$ cat src/rtl/layernorm_denorm_seq.sv
// layernorm_denorm_seq: rebuilds activations as sat(norm*std_dev + mean), one element per cycle
module layernorm_denorm_seq #(
  parameter int LEN = 8,
  parameter int W   = 16
) (
  input  logic                      clk,
  input  logic                      rst_n,
  input  logic                      in_valid,
  output logic                      in_ready,
  input  logic [LEN-1:0][W-1:0]     in_vec,
  input  logic [W-1:0]              mean,
  input  logic [W-1:0]              std_dev,
  output logic                      out_valid,
  input  logic                      out_ready,
  output logic [LEN-1:0][W-1:0]     out_vec,
  output logic                      out_sat
);
  localparam int IW = (LEN > 2) ? $clog2(LEN) : 1;
  localparam logic [IW-1:0] LAST = IW'(LEN - 1);
  typedef enum logic [1:0] {IDLE, RUN, DONE} state_t;
  state_t               state_q;
  logic [IW-1:0]        idx_q;
  logic [LEN-1:0][W-1:0] vec_q, out_vec_q;
  logic [W-1:0]         mean_q, std_q;
  logic                 out_valid_q, out_sat_q;
  logic signed [2*W:0]  prod_d, scaled_d;
  logic signed [2*W+1:0] sum_d;
  logic [W-1:0]         elem_d;
  logic                 sat_d;
  // Result fits in W bits only when all bits from the sign down to bit W-1 agree
  always_comb begin
    prod_d   = (2*W+1)'($signed(vec_q[idx_q])) * (2*W+1)'($signed({1'b0, std_q}));
    scaled_d = prod_d >>> 8;
    sum_d    = (2*W+2)'(scaled_d) + (2*W+2)'($signed(mean_q));
    sat_d    = !((&sum_d[2*W+1:W-1]) || !(|sum_d[2*W+1:W-1]));
    elem_d   = !sat_d ? sum_d[W-1:0] : sum_d[2*W+1] ? {1'b1, {(W-1){1'b0}}} : {1'b0, {(W-1){1'b1}}};
  end
  always_ff @(posedge clk or negedge rst_n) begin
    if (!rst_n) begin
      state_q     <= IDLE;
      idx_q       <= '0;
      vec_q       <= '0;
      mean_q      <= '0;
      std_q       <= '0;
      out_vec_q   <= '0;
      out_valid_q <= 1'b0;
      out_sat_q   <= 1'b0;
    end else begin
      case (state_q)
        IDLE: if (in_valid) begin
          vec_q     <= in_vec;
          mean_q    <= mean;
          std_q     <= std_dev;
          idx_q     <= '0;
          out_sat_q <= 1'b0;
          state_q   <= RUN;
        end
        RUN: begin
          out_vec_q[idx_q] <= elem_d;
          out_sat_q        <= out_sat_q | sat_d;
          idx_q            <= (idx_q == LAST) ? '0 : idx_q + 1'b1;
          if (idx_q == LAST) begin
            state_q     <= DONE;
            out_valid_q <= 1'b1;
          end
        end
        DONE: if (out_ready) begin
          out_valid_q <= 1'b0;
          state_q     <= IDLE;
        end
        default: state_q <= IDLE;
      endcase
    end
  end
  assign in_ready  = (state_q == IDLE);
  assign out_valid = out_valid_q;
  assign out_vec   = out_vec_q;
  assign out_sat   = out_sat_q;
endmodule
$ cat config.mk
export PLATFORM = asap7
export DESIGN_NAME = layernorm_denorm_seq
export DESIGN_NICKNAME = d
export VERILOG_FILES = /design/src/rtl/layernorm_denorm_seq.sv
export SDC_FILE = /design/constraint.sdc
export NUM_CORES = 1
export LEC_CHECK = 0
export ABC_AREA = 1
export BUFFER_PORTS_ARGS = -buffer_cell BUFx3_ASAP7_75t_R
export CAP_MARGIN = 5
export CORE_MARGIN = 1
export CORE_UTILIZATION = 42
export CORNER = BC
export DETAILED_ROUTE_END_ITERATION = 8
export HOLD_SLACK_MARGIN = 8.0
export PLACE_DENSITY_LB_ADDON = 0.08
export SLEW_MARGIN = 20
export SYNTH_ARGS = -nofsm -noshare
export SYNTH_HDL_FRONTEND = slang
export SYNTH_SLANG_ARGS = --single-unit
$ cat constraint.sdc
# times in ps, capacitances in fF
create_clock -name clk -period 880 [get_ports clk]
set_input_delay 176 -clock clk [delete_from_list [all_inputs] [get_ports clk]]
set_output_delay 176 -clock clk [all_outputs]
set_load 1 [all_outputs]
==> results.toml, run 1 <==
[drt]
viasPerCell = 6.478
route.detailed.drc = 0
wl_per_cell_microns = 2.164
drt_iter0_markers = 558
drtAntennaViolNets = 0
num_vias = 26599
routed_wl_microns = 8887
drt-pass1-iter-count = 4

[cells_and_area]
postLayoutCoreUtil_pct = 51.63
n_antenna_cell = 0
syn2layout_area_growth_pct = 22.08
layout-drive-gt1-share_pct = 29.56
fin_nets = 4174
final_cell_mix = "600 x BUFx3, 595 x INVx1, 466 x NOR2x1, 295 x DFFASRHQNx1, 295 x TIEHIx1"
layout_commonest_cell = "BUFx3"
final_cells = 4106

[die]
ios = 295
dieArea_sq_um = 997.6
core_region_area_sq_um = 869.3
start_util_pct = 42.29
rows = 109
die_w_microns = 31.59
die_h_microns = 31.59

[yosys]
ys_seq_area_share_pct = 30.42
synth_flop_cell = "DFFASRHQNx1"
synth_area_leaders = "DFFASRHQNx1 30%, NOR2x1 11%, FAx1 10%"
synth_seq_cells = 295
netlist-cell-type-count = 40
synth_warnings = 1
syn_inst = 2982
avgSynthCellArea_sq_um = 0.1233
yosysTopAreaCell = "DFFASRHQNx1"
yosysTopAreaCellShare_pct = 30.42
netlist_area_sq_um = 367.6
async_reset_ff_share_pct = 100.0

[setup_path]
critPathLaunchType = "flip-flop"
r2r_slack_ps = -19
required_ps = 934
worstPathArrival_ps = 953
cp_max_fo = 9
critPathMaxStageDelay_ps = 55
crit_slowest_cell = "FAx1"
path_class = "flip-flop to flip-flop"
cp-end-kind = "flip-flop"

[sta]
relSlewSlack_pct = 14.77
skew_ps = 9.542
finalSetupViolCount = 121
rsz0062_at_grt = "yes"
max_freq_mhz = 1113
finalCriticalPeriod_ps = 898.5
fin_ws_ps = -18.50
slew_violations = 0
tns_ps = -1618
hold_viol = 0
tightest_slew_ps = 272.8
fin_crit_sh_pct = 102.1

[global_route]
grt_usage_pct = 10.70
grt_max_degree = 135
grt_pass1_vias = 25025
globalRouteOverflowTotal = 0
grt_pass1_wl_microns = 13760

[placed_design]
place_inst = 4032
gp_congestion = 0.5864
port-buffer-count = 294
hpwlAfterDp_microns = 7310
dp_slack_ps = -28.16

[run_status]
violations = "setup timing"
status = "finished, violations left"

[cts]
cts_root_buf = "BUFx8"
cts_max_level = 1
clock_latency_ps = 73
ctsHoldBuffers = 0
numClockSinks = 295
numCtsBuffers = 18
cts.path.max_buffers = 3
path_clk_slew_ps = 17
cts_tree = "built"

[run]
maxCapViolCount = 0

[min_path]
hp-class = "flip-flop to flip-flop"
==> cell usage after synthesis (all sizes together) (10+ instances only) <==
master and number:
AND3 29, XNOR2 14, FA 189, AO21 237
AO221 23, OAI21 103, NOR2 480, BUF 137
NAND2 176, DFFASRHQN 295, NAND3 10, XOR2 122
AND2 226, INV 611, AOI21 276
==> critical path: cells and delay by family (launching register included) <==
kind | cells | cell delay [ps]
AO/OA/AOI/OAI | 11 | 185
AND/OR/NAND/NOR | 9 | 132
adder cells (fa/ha/maj) | 5 | 214
XOR/XNOR | 3 | 88
flip-flops | 1 | 47
buffers and inverters | 12 | 190
==> state kept, by name, indices dropped and copies added, names as in the netlist <==
signal / cells
out_sat: 1
vec_q: 128
state_q: 2
mean_q: 16
idx_q: 3
std_q: 16
out_valid: 1
out_vec: 128
==> layer usage <==
layer / routed length [microns] / up-vias / track usage (%)
M1: - / 10013 / -
M2: 3536 / 15087 / 26.86
M3: 4327 / 1303 / 21.59
M4: 799 / 194 / 2.239
M5: 224 / 2 / 1.489
M6: 0 / 0 / 0
M7: 0 / - / 0
==> worst paths after layout <==
path | startpoint | endpoint | cells past startpoint
max in group asynchronous | rst_n | std_q[1] | 2
setup reg to reg | idx_q[0] | out_vec[86] | 40
min in group asynchronous | rst_n | out_vec[123] | 1
setup / recovery | idx_q[0] | out_vec[86] | 40
hold reg to reg | out_sat | out_sat | 1
hold / removal | out_sat | out_sat | 1
==> kinds of logic after synthesis <==
| logic type | Yosys count | synth area share, % |
|---|---|---|
| buffers and inverters | 748 | 10.32 |
| AND/OR/NAND/NOR | 939 | 23.02 |
| adder cells (fa/ha/maj) | 194 | 10.67 |
| other | 1 | 0.01190 |
| flip-flops | 295 | 30.42 |
| XOR/XNOR | 136 | 5.937 |
| AO/OA/AOI/OAI | 669 | 19.62 |
==> cell type report <==
cell class / instances / area [sq um]
clock inverters: 8 / 1.997
clock buffers: 24 / 6.357
flip-flops and latches: 295 / 111.8
tie cells: 295 / 12.90
repair buffers: 660 / 61.10
inverters: 611 / 27.05
well taps: 273 / 7.961
multi-input cells: 1940 / 219.6
fillers: 4842 / 420.5
==> timing repair <==
action | in CTS | in global routing
pin swaps | 46 | 23
setup buffers | 23 | 16
cloned | 1 | 2
resized for setup | 25 | 17
endpoints found under the setup margin | 121 | 129
==> metrics by stage <==
stage               instance area, sq um  hold slack (ps)
finish                             448.8            40.00
floorplan                          382.0            38.07
global route                       448.8            41.11
CTS                                446.5            39.92
detailed placement                 434.9            39.51
global placement                   434.9            39.92
Power of run 1 is left out: the tool's default activity adds up to more than one toggle a clock period on the data nets, which glitch-free logic cannot reach.
==> inputs of run 2 (changes only) <==
--- a/config.mk
+++ b/config.mk
@@ -6,11 +6,12 @@
 export NUM_CORES = 1
 export LEC_CHECK = 0
 export ABC_AREA = 1
-export BUFFER_PORTS_ARGS = -buffer_cell BUFx3_ASAP7_75t_R
+export BUFFER_PORTS_ARGS = -buffer_cell BUFx2_ASAP7_75t_R
 export CAP_MARGIN = 5
 export CORE_MARGIN = 1
 export CORE_UTILIZATION = 42
 export CORNER = BC
+export CTS_CLUSTER_DIAMETER = 5
 export DETAILED_ROUTE_END_ITERATION = 8
 export HOLD_SLACK_MARGIN = 8.0
 export PLACE_DENSITY_LB_ADDON = 0.08
==> constraint.sdc (replaced) <==
# times in ps, capacitances in fF
create_clock -name clk -period 786 [get_ports clk]
set_input_delay 157.2 -clock clk [delete_from_list [all_inputs] [get_ports clk]]
set_output_delay 157.2 -clock clk [all_outputs]
set_load 1 [all_outputs]
==> results.toml, run 2 (synthesis gave the netlist of run 1 again) <==
[setup_path]
cp_max_fo = 8
cp-end-kind = "flip-flop"
worstPathArrival_ps = 954
critPathLaunchType = "flip-flop"
critPathMaxStageDelay_ps = 47
required_ps = 840
startpoint = "idx_q[0]"
r2r-start = "idx_q[0]"
crit_slowest_cell = "DFFASRHQNx1"
path_class = "flip-flop to flip-flop"
crit_top_cell = "FAx1"
worstRegToRegCells = 47
r2r_slack_ps = -114

[run_status]
status = "finished, violations left"
violations = "setup timing"

[sta]
rsz0062_at_grt = "yes"
finalSetupViolCount = 129
max_freq_mhz = 1111
fin_ws_ps = -114.3
tightest_slew_ps = 231.9
hold_ws_ps = 40.05
hold_viol = 0
slew_violations = 0
fin_crit_sh_pct = 114.5
relSlewSlack_pct = 27.52
finalCriticalPeriod_ps = 900.3
skew_ps = 10.04

[min_path]
hp-start = "out_sat"
hp-class = "flip-flop to flip-flop"
hold_depth = 1

[placed_design]
dp_slack_ps = -117.9
hpwlAfterDp_microns = 7573
port-buffer-count = 294
gp_congestion = 0.6044

[run]
maxCapViolCount = 0

[cells_and_area]
final_cell_mix = "592 x INVx1, 554 x BUFx3, 464 x NOR2x1, 300 x BUFx2"
layout_commonest_cell = "INVx1"
regArea_sq_um = 111.8
fillers = 4802
n_antenna_cell = 0
multi_input_area_sq_um = 220.2
fin_nets = 4472
layout-drive-gt1-share_pct = 35.27
syn2layout_area_growth_pct = 31.65

[cts]
clock_latency_ps = 78
numCtsBuffers = 48
cts.path.max_buffers = 3
ctsHoldBuffers = 0
cts_tree = "built"
numClockSinks = 295
path_clk_slew_ps = 9
cts_max_level = 2
cts_root_buf = "BUFx8"

[drt]
drtAntennaViolNets = 0
drt-pass1-iter-count = 5
drt_iter0_markers = 582
num_vias = 27793
routed_wl_microns = 9165
route.detailed.drc = 0
viasPerCell = 6.274
wl_per_cell_microns = 2.069

[die]
dieArea_sq_um = 997.6
die_w_microns = 31.59
rows = 109
ios = 295
start_util_pct = 42.29
core_region_area_sq_um = 869.3
die_h_microns = 31.59

[global_route]
grt_usage_pct = 11.16
globalRouteOverflowTotal = 0
grt_max_degree = 135
grt_pass1_wl_microns = 14360
grt_pass1_vias = 26531
-- run 2: cell count changes in the layout (fill, tap and decap cells not counted), sizes merged --
cell,previous run,this run
CKINVDC,5,9
NOR2,480,481
NAND2,177,176
OA22,8,7
INV,614,632
BUF,684,987
-- run 2: stage by stage --
| step | cells | cell area, sq um | util [%] | setup TNS (ps) |
|---|---|---|---|---|
| global placement | 4280 | 453.5 | 52.16 | -13673 |
| global route | 4430 | 484.0 | 55.67 | -18646 |
| finish | 4430 | 484.0 | 55.67 | -13847 |
| detailed placement | 4282 | 453.9 | 52.21 | -14443 |
| CTS | 4405 | 479.9 | 55.20 | -14332 |
| floorplan | 3276 | 382.2 | - | -13204 |
-- run 2: routing by layer --
layer	global-route usage, %	up-vias	wire length, microns	part of all wire (%)
M7	0	-	0	0
M6	0	0	0	0
M5	1.937	0	269	2.9
M4	2.903	232	846	9.2
M3	22.45	1381	4428	48
M2	27.27	15548	3621	40
M1	-	10632	-	-
-- run 2: final timing paths --
kind                          endpoint
min reg2reg                    out_sat
min in group asynchronous  out_vec[46]
max reg2reg                out_vec[84]
min                            out_sat
max in group asynchronous   vec_q[105]
max                        out_vec[84]
-- run 2: repair_timing --
| item | 4_1_cts | 5_1_grt |
|---|---|---|
| setup buffers | 32 | 21 |
| setup endpoints to repair | 129 | 129 |
| pin swaps | 74 | 80 |
| gates cloned | 3 | 0 |
| resized for setup | 26 | 21 |
-- run 2: final cells by class --
type | count | area share [%]
Sequential cell | 295 | 23.11
Multi-Input combinational cell | 1939 | 45.50
Clock inverter | 30 | 1.066
Timing Repair Buffer | 929 | 17.06
Clock buffer | 58 | 3.362
Inverter | 611 | 5.594
Tap cell | 273 | 1.645
Tie cell | 295 | 2.666
-- run 2: worst max-delay path: cells and delay by family, from the launching register on --
kind / cells / cell delay, ps
buf+inv: 14 / 217
simple gates: 11 / 148
compound gates: 13 / 182
xor+xnor: 3 / 76
fa+ha+maj: 6 / 191
flops: 1 / 47
Power of run 2 is left out for the same reason.
